$ cat src/rtl/cpu_pkg.sv
// Shared CPU constants: datapath widths, the halt opcode and the fetch state encoding.
// ins_mem, ins_fetch and decode all size themselves from these values.
package cpu_pkg;

    localparam int ADDR_W = 4;
    localparam int INSTR_W = 8;
    localparam logic [INSTR_W-1:0] HALT_OPCODE = 8'hFF;

    typedef enum logic {
        FETCH  = 1'b0,
        HALTED = 1'b1
    } fetch_state_t;

endpackage

$ cat src/rtl/pc_counter.sv
// Program counter register: synchronous reset, redirect load, and increment
// that wraps modulo 2^ADDR_W.
module pc_counter #(
    parameter int ADDR_W = 4,
    parameter logic [ADDR_W-1:0] RESET_PC = '0
) (
    input  logic              clk,
    input  logic              rst,
    input  logic              load,
    input  logic [ADDR_W-1:0] load_pc,
    input  logic              inc,
    output logic [ADDR_W-1:0] pc
);

    // Redirect load has priority over the fetch increment.
    always_ff @(posedge clk) begin
        if (rst) begin
            pc <= RESET_PC;
        end else if (load) begin
            pc <= load_pc;
        end else if (inc) begin
            pc <= pc + ADDR_W'(1);
        end
    end

endmodule

$ cat src/rtl/ins_fetch.sv
// Instruction fetch unit: owns the PC, reads ins_mem combinationally and presents
// one instruction at a time to decode over valid/ready, with redirect and HALT.
module ins_fetch
    import cpu_pkg::*;
#(
    parameter int ADDR_W = cpu_pkg::ADDR_W,
    parameter int INSTR_W = cpu_pkg::INSTR_W,
    parameter logic [ADDR_W-1:0] RESET_PC = '0,
    parameter logic [INSTR_W-1:0] HALT_OPCODE = cpu_pkg::HALT_OPCODE
) (
    input  logic               clk,
    input  logic               rst,
    output logic [ADDR_W-1:0]  mem_addr,
    input  logic [INSTR_W-1:0] mem_instr,
    output logic               instr_valid,
    input  logic               instr_ready,
    output logic [INSTR_W-1:0] instr,
    output logic [ADDR_W-1:0]  instr_pc,
    input  logic               redirect_valid,
    input  logic [ADDR_W-1:0]  redirect_pc,
    output logic               halted
);

    fetch_state_t      state;
    fetch_state_t      state_nxt;
    logic              load;
    logic [ADDR_W-1:0] pc;

    pc_counter #(
        .ADDR_W  (ADDR_W),
        .RESET_PC(RESET_PC)
    ) u_pc (
        .clk    (clk),
        .rst    (rst),
        .load   (redirect_valid),
        .load_pc(redirect_pc),
        .inc    (load),
        .pc     (pc)
    );

    assign mem_addr = pc;
    assign halted   = (state == HALTED);

    // A load fills the output register whenever it is empty or being drained;
    // a redirect suppresses it so the stale sequential instruction is never captured.
    always_comb begin
        state_nxt = state;
        load      = 1'b0;
        if (redirect_valid) begin
            state_nxt = FETCH;
        end else if (state == FETCH && (!instr_valid || instr_ready)) begin
            load = 1'b1;
            if (mem_instr == HALT_OPCODE) begin
                state_nxt = HALTED;
            end
        end
    end

    always_ff @(posedge clk) begin
        if (rst) begin
            state <= FETCH;
        end else begin
            state <= state_nxt;
        end
    end

    always_ff @(posedge clk) begin
        if (rst) begin
            instr_valid <= 1'b0;
            instr       <= '0;
            instr_pc    <= '0;
        end else if (redirect_valid) begin
            instr_valid <= 1'b0;
        end else if (load) begin
            instr_valid <= 1'b1;
            instr       <= mem_instr;
            instr_pc    <= pc;
        end else if (instr_ready) begin
            instr_valid <= 1'b0;
        end
    end

endmodule

$ cat config.mk
export PLATFORM = ihp-sg13g2
export DESIGN_NAME = ins_fetch
export DESIGN_NICKNAME = d
export VERILOG_FILES = /design/src/rtl/cpu_pkg.sv /design/src/rtl/pc_counter.sv /design/src/rtl/ins_fetch.sv
export SDC_FILE = /design/constraint.sdc
export NUM_CORES = 1
export LEC_CHECK = 0
export ABC_AREA = 1
export BUFFER_PORTS_ARGS = -buffer_cell sg13g2_buf_1
export CORE_AREA = 18 18 81 84
export CTS_BUF_LIST = sg13g2_buf_8
export CTS_CLUSTER_SIZE = 8
export DETAILED_ROUTE_END_ITERATION = 8
export DIE_AREA = 0 0 99 102
export GPL_TIMING_DRIVEN = 0
export PLACE_DENSITY = 0.7
export SLEW_MARGIN = 0
export SYNTH_ARGS = -nofsm -noshare
export SYNTH_HDL_FRONTEND = slang
export SYNTH_SLANG_ARGS = --single-unit
export TNS_END_PERCENT = 10
$ cat constraint.sdc
create_clock -name clk -period 2.5 [get_ports clk]
set_clock_uncertainty 0.15 [all_clocks]
set_input_delay 0.5 -clock clk [delete_from_list [all_inputs] [get_ports clk]]
set_output_delay 0.5 -clock clk [all_outputs]
set_load 0.05 [all_outputs]
==> results of run 1 <==
-- per-stage QoR --
step                setup WS [ps]  hold WS, ps  area (um^2)
finish                       1060          134         2180
detailed placement            931          130         2050
floorplan                    1260          262         1790
global placement             1120          123         2030
CTS                          1080          137         2180
global route                  976          150         2180
-- power groups by stage --
stage / combinational, mW / sequential [mW] / clock (mW)
floorplan: 0.0368 / 0.454 / 0
global placement: 0.0922 / 0.423 / 0
detailed placement: 0.0950 / 0.424 / 0
CTS: 0.0954 / 0.422 / 0.234
global route: 0.104 / 0.423 / 0.249
finish: 0.0948 / 0.421 / 0.229
-- final cells by class --
type | count | share of cell area, %
buffer | 4 | 4.16
timing repair buffer | 36 | 12.0
sequential | 18 | 40.4
inverter | 17 | 4.82
clock buffer | 5 | 5.40
tie | 18 | 5.99
clock inverter | 2 | 0.499
multi-input combinational | 68 | 26.8
-- cell families (layout without fill, tap and decap cells) --
| kind of cell | Yosys count | after routing | synth area share [%] |
|---|---|---|---|
| compound gates | 25 | 25 | 13.6 |
| xor+xnor | 2 | 2 | 1.74 |
| buf+inv | 21 | 64 | 11.7 |
| flops | 18 | 18 | 52.8 |
| other cells | 1 | 18 | 0.435 |
| simple gates | 41 | 41 | 19.7 |
-- worst max path at each step --
stage	from	end	slack [ps]
after floorplan	instr_ready	instr_pc[1]	1260
after global placement	redirect_valid	instr_pc[1]	1120
after detailed placement	redirect_valid	instr[4]	930
after CTS	redirect_valid	instr[4]	1080
after global routing	redirect_valid	instr[3]	980
final	redirect_valid	instr[4]	1060
-- state kept, by name (all words and copies together) (netlist names) --
signal       cells
instr            8
instr_valid      1
u_pc.pc          4
halted           1
instr_pc         4
-- metal layers --
metal	up-vias	GRT usage [%]	wire length, um
Metal5	-	0	0
Metal3	22	7.99	1570
Metal1	454	-	-
Metal4	0	0	98
Metal2	334	12.9	1660
-- cells in the final DEF, fill, tap and decap left out, drive strengths merged --
master  count
tiehi      18
nor2        9
nor2b       5
nor3        1
dfrbpq     18
xnor2       1
xor2        1
nand3       7
o21ai      11
nand2      19
a21oi      14
buf        45
inv        19
-- critical path, delay by kind of cell --
family / cells / cell delay, ps
AOI/OAI and AO/OA: 2 / 180
and+or+nand+nor: 1 / 110
buffers and inverters: 5 / 510
==> summary.txt, run 1 <==
Timing
  • Maximum clock rate: roughly 690 MHz
  • Worst-case headroom to the max-slew limit: about nine tenths
  • Final setup violating endpoints: 0
  • Setup repair after global routing missed its margin: no
  • Worst-Margin Slew: 227 ps
  • Slew Limit Fails: 0
  • Final Critical Period: 1440 ps
  • Share of the clock period used by the worst path after layout: between 50% and 60%
  • Setup TNS: 0 ps
  • Number of max-fanout violations in the final report: 0
  • Final hold violations: 0

Final layout
  • Relative area change from synthesis to final layout: 30.8%
  • Fin util: 54.4%
  • Number of fill cells: 247
  • Sequential standard cell area: 882 um^2
  • Total number of nets in the final design: 184
  • Diodes inserted: 0
  • Number of non-filler instances in the completed layout: about 170
  • Multi-input gate area: 584 um^2
  • Fraction of final layout cells with drive strength greater than 1: between 7 and 8%

Outcome
  • Run status: finished, final reports clean

Clock network
  • Number of buffers added for setup after CTS: 0
  • Clock tree from TritonCTS: done
  • Number of buffers added by the clock tree synthesis step: 5
  • Num Clock Sinks: 18
  • Buffer depth of the longest clock path: 2
  • Level count of the clock H-tree: 2
  • Insertion delay of the later-clocked pin in the worst-skew pair: 140 ps
  • Post-CTS sizing: 0
  • Post-CTS Hold Fix Bufs: 0
  • Register clock-pin slew on the reported worst setup and hold paths: 20 ps
  • Clock Root Buffer: sg13g2_buf_8

Die
  • Standard-cell rows: 17
  • Effective utilization at floorplan: a little over two fifths
  • Core Footprint: approximately 4000 um^2
  • Die extent in x: 99 um
  • I/O pin cnt: 34
  • Y dimension of the die: 102 um
  • Well Taps: 0
  • Die footprint: 10100 um^2

Critical path
  • Worst Setup Start Kind: primary input
  • Depth of the most critical reg-to-reg path: 7
  • Crit Reg-Reg Startpoint: halted
  • Classification of the worst setup path: in -> reg
  • Req. time, crit path: 2360 ps
  • Worst flop-to-flop path endpoint: instr[4]
  • Worst-path maximum fanout: 8
  • Crit end category: flop
  • Cell occurring most often along the worst timing path: sg13g2_buf_1
  • Register-to-Register Setup Slack: 1340 ps
  • Delay of the slowest critical-path stage: 140 ps
  • Data arrival, critical path: 1300 ps
  • Cell at the slowest stage of the critical path: sg13g2_buf_1
  • Critical path cell sequence: buf_1 > inv_4 > nand3_1 > buf_8 > buf_16 > buf_1 > o21ai_1 > a21oi_1

Synth
  • Cell area after synthesis: 1670 um^2
  • Most area-hungry cell type in the Yosys netlist: sg13g2_dfrbpq_1
  • Number of warning messages in the yosys log: 1
  • Flop and latch count out of synthesis: 18
  • Average cell area after synthesis: 15.5 um^2
  • Most area-consuming cells after synthesis: sg13g2_dfrbpq_1 (53%), sg13g2_nand2_1 (7.8%), sg13g2_a21oi_1 (7.6%), sg13g2_o21ai_1 (6.0%), sg13g2_inv_1 (4.6%)
  • Mapped Cells: 108
  • Sequential element share of the synthesized area: 52.8%
  • Most used flip-flop cell after synthesis: sg13g2_dfrbpq_1
  • Post-synth top area share: a little over half
  • Yosys cell types: 20
  • Most used standard cells in the synthesized netlist: sg13g2_dfrbpq_1 (18), sg13g2_nand2_1 (18), sg13g2_a21oi_1 (14), sg13g2_inv_1 (14), sg13g2_o21ai_1 (11)

Power
  • Sw Share: 20.6%
  • Total internal power: 591 uW
  • Switching component of the power: 153 uW
  • Power density cells: 341 nW/um^2
  • Final Power: around 740 uW
  • Combinational fraction of design power: 12.7%
  • Sequential fraction of design power: between 50% and 60%
  • Power share of the clock group: 30.7%
  • LEAKAGE: ~120 nW
  • VDD IR-drop max: 4.00 mV

GRT
  • Maximum number of pins on one net before global-route repair: 9
  • Number of antenna violations at the first check in global routing: 0
  • Vias in the first global route: 870
  • Congestion Overflow GR: 0
  • All-Layer GR Usage: between 5 and 6%
  • Wire length of the first global-routing pass: ~5500 um

Detailed routing
  • WL final: 3320 um
  • Count of routing violations after the opening detailed-route iteration: 72
  • Antenna viol nets, final: 0
  • Vias after detailed routing: 810
  • Detail-routed via count per cell: 4.82
  • Average wire length per cell after detail routing: around 20 um
  • DRC violations left: 0
  • Pre-antenna DRT Iters: 4

Placed design
  • Cell total after placement: 161
  • I/O Buffers: 33
  • HPWL after detailed placement: 2740 um
  • Routability Congestion: 0.511

Min path
  • Hold path depth: 2
  • End point of the worst hold path: instr_pc[1]
  • Critical hold path startpoint: instr_pc[1]
  • Worst hold-check path type: reg -> reg

Job
  • Count of maximum capacitance violations: 0
Note: power is estimated with default switching activity, not from simulation.
==> run 2: changes to the inputs <==
--- a/config.mk
+++ b/config.mk
@@ -13,7 +13,7 @@
 export DETAILED_ROUTE_END_ITERATION = 8
 export DIE_AREA = 0 0 99 102
 export GPL_TIMING_DRIVEN = 0
-export PLACE_DENSITY = 0.7
+export PLACE_DENSITY = 0.72
 export SLEW_MARGIN = 0
 export SYNTH_ARGS = -nofsm -noshare
 export SYNTH_HDL_FRONTEND = slang
==> constraint.sdc (replaced) <==
create_clock -name clk -period 1.3 [get_ports clk]
set_clock_uncertainty 0.15 [all_clocks]
set_input_delay 0.26 -clock clk [delete_from_list [all_inputs] [get_ports clk]]
set_output_delay 0.26 -clock clk [all_outputs]
set_load 0.05 [all_outputs]
==> run 2 against run 1 <==
Final cell count stayed put. Setup slack worse by 970 ps. Critical path depth stayed put. Die area stayed put. Combinational power is 92% higher. Clock-buffer cell count stayed put. Clock power is 93% higher. Critical path type unchanged. Largest cell class unchanged. Largest power group unchanged.
==> summary.txt, run 2 (synthesis results as in run 1) <==
Final layout
  • Multi-input gate area: ~600 um^2
  • Highest-count cells in the layout ignoring fill and taps: sg13g2_buf_1 (37), sg13g2_nand2_1 (18), sg13g2_dfrbpq_1 (18), sg13g2_tiehi (18), sg13g2_inv_1 (16)
  • Number of fill cells: 246
  • Most common cell after layout, fill and taps aside: sg13g2_buf_1
  • Sequential standard cell area: between 800 and 900 um^2
  • Largest register by flop count: instr
  • Total number of nets in the final design: ~180
  • Relative area change from synthesis to final layout: 30.8%
  • Registers with the most flip-flops: instr (8), instr_pc (4), u_pc.pc (4)
  • Fraction of final layout cells with drive strength greater than 1: just under 8%
  • Diodes inserted: 0
  • Final instance area: between 2000 and 2500 um^2
  • Number of non-filler instances in the completed layout: roughly 170
  • Number of flip-flops under the largest register name: 8

Job
  • Count of maximum capacitance violations: 0

Detailed routing
  • Count of routing violations after the opening detailed-route iteration: 58
  • Pre-antenna DRT Iters: 4
  • Detail-routed via count per cell: between 4 and 5
  • DRC violations left: 0
  • Average wire length per cell after detail routing: between 15 and 20 um
  • Antenna viol nets, final: 0
  • Vias after detailed routing: approximately 810
  • WL final: 3300 um

Critical path
  • Capture point of the worst path: instr[5]
  • Data arrival, critical path: 1070 ps
  • CP top delay family: buffers and inverters
  • Register-to-Register Setup Slack: roughly 130 ps
  • Depth of the most critical reg-to-reg path: 7
  • Worst-path maximum fanout: 8
  • Crit end category: flop
  • Worst Setup Start Kind: primary input
  • Timing startpoint of the critical path: redirect_valid
  • Number of cells on the critical path: 8
  • CP bufs+invs: 5
  • Delay of the slowest critical-path stage: 140 ps
  • Crit Reg-Reg Startpoint: halted
  • Critical path cell sequence: buf_1 > inv_4 > nand3_1 > buf_8 > buf_16 > buf_1 > o21ai_1 > a21oi_1
  • Req. time, crit path: about 1200 ps
  • Worst flop-to-flop path endpoint: instr[5]
  • Cell occurring most often along the worst timing path: sg13g2_buf_1
  • Cell at the slowest stage of the critical path: sg13g2_buf_1
  • Classification of the worst setup path: in -> reg

Timing
  • Number of max-fanout violations in the final report: 0
  • Final hold violations: 0
  • Share of the clock period used by the worst path after layout: 92.9%
  • Setup repair after global routing missed its margin: no
  • Setup TNS: 0 ps
  • Worst-case headroom to the max-slew limit: 90.9%
  • Final setup violating endpoints: 0
  • Final Critical Period: 1210 ps
  • Slew Limit Fails: 0
  • Maximum clock rate: 828 MHz
  • Worst-Margin Slew: 228 ps

GRT
  • Vias in the first global route: 878
  • Most used routing layer in global routing: Metal2
  • Metal2 Usage GRT: 12.0%
  • Wire length of the first global-routing pass: between 5000 and 6000 um
  • Global routing Metal4 resource utilization: 0.0470%
  • Global-route track usage on Metal3: 7.58%
  • Maximum number of pins on one net before global-route repair: 9
  • All-Layer GR Usage: 4.81%
  • Congestion Overflow GR: 0
  • Number of antenna violations at the first check in global routing: 0

Clock network
  • Register clock-pin slew on the reported worst setup and hold paths: 20 ps
  • Clock Root Buffer: sg13g2_buf_8
  • Buffer depth of the longest clock path: 2
  • Post-CTS Hold Fix Bufs: 0
  • Num Clock Sinks: 18
  • Level count of the clock H-tree: 2
  • Insertion delay of the later-clocked pin in the worst-skew pair: between 100 and 150 ps
  • Number of buffers added for setup after CTS: 0
  • Number of buffers added by the clock tree synthesis step: 5
  • Post-CTS sizing: 0
  • Clock tree from TritonCTS: done

Die
  • Core Footprint: 4010 um^2
  • I/O pin cnt: 34
  • Standard-cell rows: 17
  • Y dimension of the die: 102 um
  • Well Taps: 0
  • Die extent in x: 99 um
  • Effective utilization at floorplan: 41.6%
  • Die footprint: 10100 um^2

Placed design
  • Post-Place Cell Area: slightly above 2000 um^2
  • Cell total after placement: 161
  • Routability Congestion: roughly 0.52
  • HPWL after detailed placement: 2720 um
  • I/O Buffers: 33

Outcome
  • Run status: finished, final reports clean

Min path
  • Worst hold-check path type: reg -> reg

Power
  • VDD IR-drop max: 4.87 mV
  • Power density cells: 656 nW/um^2
  • LEAKAGE: 121 nW
-- run 2: worst min-delay path by stage --
stage	start	cells past startpoint	slack, ps	to
after floorplan	rst	1	160	u_pc.pc[0]
after global placement	instr[0]	2	120	instr[0]
after detailed placement	instr[4]	2	130	instr[4]
after CTS	instr[4]	2	140	instr[4]
after global routing	instr_pc[3]	2	150	instr_pc[3]
final	instr[3]	2	130	instr[3]
-- run 2: cell type report --
cell class                 count  share of cell area [%]
inverter                      17                    4.82
clock buffer                   5                    5.40
tie                           18                    5.99
buffer                         4                    4.16
clock inverter                 2                   0.499
sequential                    18                    40.4
multi-input combinational     68                    26.8
timing repair buffer          36                    12.0
-- run 2: layer usage --
| layer | wire, um | vias up |
|---|---|---|
| Metal1 | - | 460 |
| Metal4 | 44 | 0 |
| Metal5 | 0 | - |
| Metal3 | 1510 | 10 |
| Metal2 | 1740 | 335 |
-- run 2: stage by stage --
step                setup slack [ps]  power (mW)  util [%]  hold WS (ps)
floorplan                        235       0.944         -           163
global placement                 156       0.991      50.7           123
detailed placement             -40.6       0.999      51.2           129
CTS                              101        1.45      54.4           136
global route                    5.01        1.49      54.4           154
finish                          92.8        1.43      54.4           134
-- run 2: power by group --
part | internal [mW] | switching [mW]
Combinational | 0.0567 | 0.125
Sequential | 0.793 | 0.0163
Clock | 0.287 | 0.153
Total | 1.14 | 0.295
-- run 2: worst register-to-register path: stages (launching register included) --
cell and delay (ps):
sg13g2_dfrbpq_1 180, sg13g2_inv_1 60, sg13g2_nand3_1 120, sg13g2_buf_8 120, sg13g2_buf_16 80, sg13g2_buf_1 140
sg13g2_o21ai_1 140, sg13g2_a21oi_1 50
==> run 3: changes to the inputs <==
--- a/config.mk
+++ b/config.mk
@@ -8,7 +8,7 @@
 export ABC_AREA = 1
 export BUFFER_PORTS_ARGS = -buffer_cell sg13g2_buf_1
 export CORE_AREA = 18 18 81 84
-export CTS_BUF_LIST = sg13g2_buf_8
+export CTS_BUF_LIST = sg13g2_buf_2
 export CTS_CLUSTER_SIZE = 8
 export DETAILED_ROUTE_END_ITERATION = 8
 export DIE_AREA = 0 0 99 102
==> run 3 against run 2 <==
Critical path type is now reg -> reg. Setup slack gained 18 ps. Combinational power is essentially flat. Sequential share of layout area increased by 1.4 points. Wire length up 0.54%.
==> summary.txt, run 3 (synthesis results as in run 1) <==
Timing
  • Worst-Margin Slew: 226 ps
  • Final Critical Period: 1190 ps
  • Slew Limit Fails: 0
  • Number of max-fanout violations in the final report: 0
  • Final hold slack: 107 ps
  • Final setup violating endpoints: 0
  • Maximum clock rate: 841 MHz
  • Setup repair after global routing missed its margin: no
  • Share of the clock period used by the worst path after layout: 91.4%
  • Final hold violations: 0
  • Worst-case headroom to the max-slew limit: 91.0%

Clock network
  • Insertion delay of the later-clocked pin in the worst-skew pair: between 150 and 200 ps
  • Clock Root Buffer: sg13g2_buf_2
  • Register clock-pin slew on the reported worst setup and hold paths: 60 ps
  • Number of buffers added by the clock tree synthesis step: 5
  • Buffer depth of the longest clock path: 2
  • Post-CTS sizing: 0
  • Num Clock Sinks: 18
  • Level count of the clock H-tree: 2
  • Number of buffers added for setup after CTS: 0
  • Post-CTS Hold Fix Bufs: 0
  • Clock tree from TritonCTS: done

Critical path
  • Crit end category: flop
  • CP top delay family: buffers and inverters
  • Worst Setup Start Kind: flop
  • Register-to-Register Setup Slack: 110 ps
  • Critical path cell sequence: inv_1 > nand3_1 > buf_8 > buf_16 > buf_1 > o21ai_1 > a21oi_1
  • Worst-path maximum fanout: 8
  • CP bufs+invs: 4
  • Cell at the slowest stage of the critical path: sg13g2_dfrbpq_1
  • Data arrival, critical path: 1110 ps
  • Req. time, crit path: 1220 ps
  • Classification of the worst setup path: reg -> reg
  • Delay of the slowest critical-path stage: 200 ps

Power
  • VDD IR-drop max: 3.06 mV
  • Power density cells: 564 nW/um^2
  • Final Power: 1.19 mW
  • LEAKAGE: about 120 nW

Detailed routing
  • Count of routing violations after the opening detailed-route iteration: 59
  • Vias after detailed routing: 809
  • Average wire length per cell after detail routing: 19.8 um
  • Pre-antenna DRT Iters: 4
  • DRC violations left: 0
  • Sum of Metal3 wire segment lengths after detailed routing: 1520 um
  • WL final: 3320 um
  • Antenna viol nets, final: 0
  • Top Metal Used: Metal4
  • Metal4 WL: 91 um
  • Detail-routed via count per cell: 4.82
  • Length of routed wiring on Metal2: 1710 um

GRT
  • Vias in the first global route: 884
  • Maximum number of pins on one net before global-route repair: 9
  • Congestion Overflow GR: 0
  • Wire length of the first global-routing pass: 5280 um
  • Number of antenna violations at the first check in global routing: 0
  • All-Layer GR Usage: 4.93%

Placed design
  • HPWL after detailed placement: around 2700 um
  • Routability Congestion: just over 0.5
  • I/O Buffers: 33
  • Cell total after placement: between 150 and 200

Final layout
  • Number of non-filler instances in the completed layout: between 150 and 200
  • Highest-count cells in the layout ignoring fill and taps: sg13g2_buf_1 (37), sg13g2_nand2_1 (18), sg13g2_dfrbpq_1 (18), sg13g2_tiehi (18), sg13g2_inv_1 (16)
  • Total number of nets in the final design: 184
  • Number of flip-flops under the largest register name: 8
  • Largest register by flop count: instr
  • Registers with the most flip-flops: instr (8), instr_pc (4), u_pc.pc (4)
  • Diodes inserted: 0
  • Most common cell after layout, fill and taps aside: sg13g2_buf_1
  • Number of fill cells: 253
  • Fin util: 52.6%
  • Relative area change from synthesis to final layout: 26.4%
  • Fraction of final layout cells with drive strength greater than 1: 7.74%

Die
  • Effective utilization at floorplan: 41.6%
  • Standard-cell rows: 17
  • Die footprint: 10100 um^2
  • Die extent in x: 99 um
  • I/O pin cnt: 34
  • Y dimension of the die: slightly above 100 um
  • Well Taps: 0
  • Core Footprint: 4010 um^2

Job
  • Count of maximum capacitance violations: 0

Outcome
  • Run status: finished, final reports clean

Min path
  • Worst hold-check path type: in -> reg
==> run 3: layout make-up <==
cell class              count  area, um^2  area share (%)
flip-flops and latches     18         882            41.8
tie cells                  18         131            6.19
inverters                  17         105            4.99
clock inverters             2        10.9           0.516
multi-input cells          68         584            27.7
clock buffers               5        45.4            2.15
repair buffers             36         261            12.4
plain buffers               4        90.7            4.30
==> run 3: per-stage QoR <==
step / setup WS (ps) / instance area, um^2 / setup TNS, ps
after global placement: 156 / 2030 / 0
after CTS: 110 / 2110 / 0
final: 111 / 2110 / 0
after floorplan: 235 / 1790 / 0
after detailed placement: -40.6 / 2050 / -236
after global routing: 6.27 / 2110 / 0
==> run 3: worst paths after layout <==
| check | from | endpoint | cells past startpoint |
|---|---|---|---|
| worst max-delay path | halted | instr[5] | 7 |
| worst min-delay path | rst | u_pc.pc[0] | 2 |
| worst max register to register | halted | instr[5] | 7 |
| worst min register to register | instr[3] | instr[3] | 2 |
==> run 3: power by group <==
group / switching (mW) / internal (mW) / total [mW]
clock: 0.124 / 0.0811 / 0.206
combinational: 0.125 / 0.0567 / 0.182
sequential: 0.0162 / 0.787 / 0.803
==> run 3: worst register-to-register path, stage delays in order, from the launching register on <==
cell             delay, ps
sg13g2_dfrbpq_1        200
sg13g2_inv_1            60
sg13g2_nand3_1         120
sg13g2_buf_8           120
sg13g2_buf_16           80
sg13g2_buf_1           140
sg13g2_o21ai_1         140
sg13g2_a21oi_1          50
==> run 3: metal layers <==
metal   global-route usage (%)  up-vias
Metal4                   0.188        0
Metal5                       0        -
Metal3                    7.69       17
Metal2                    12.3      334
Metal1                       -      458
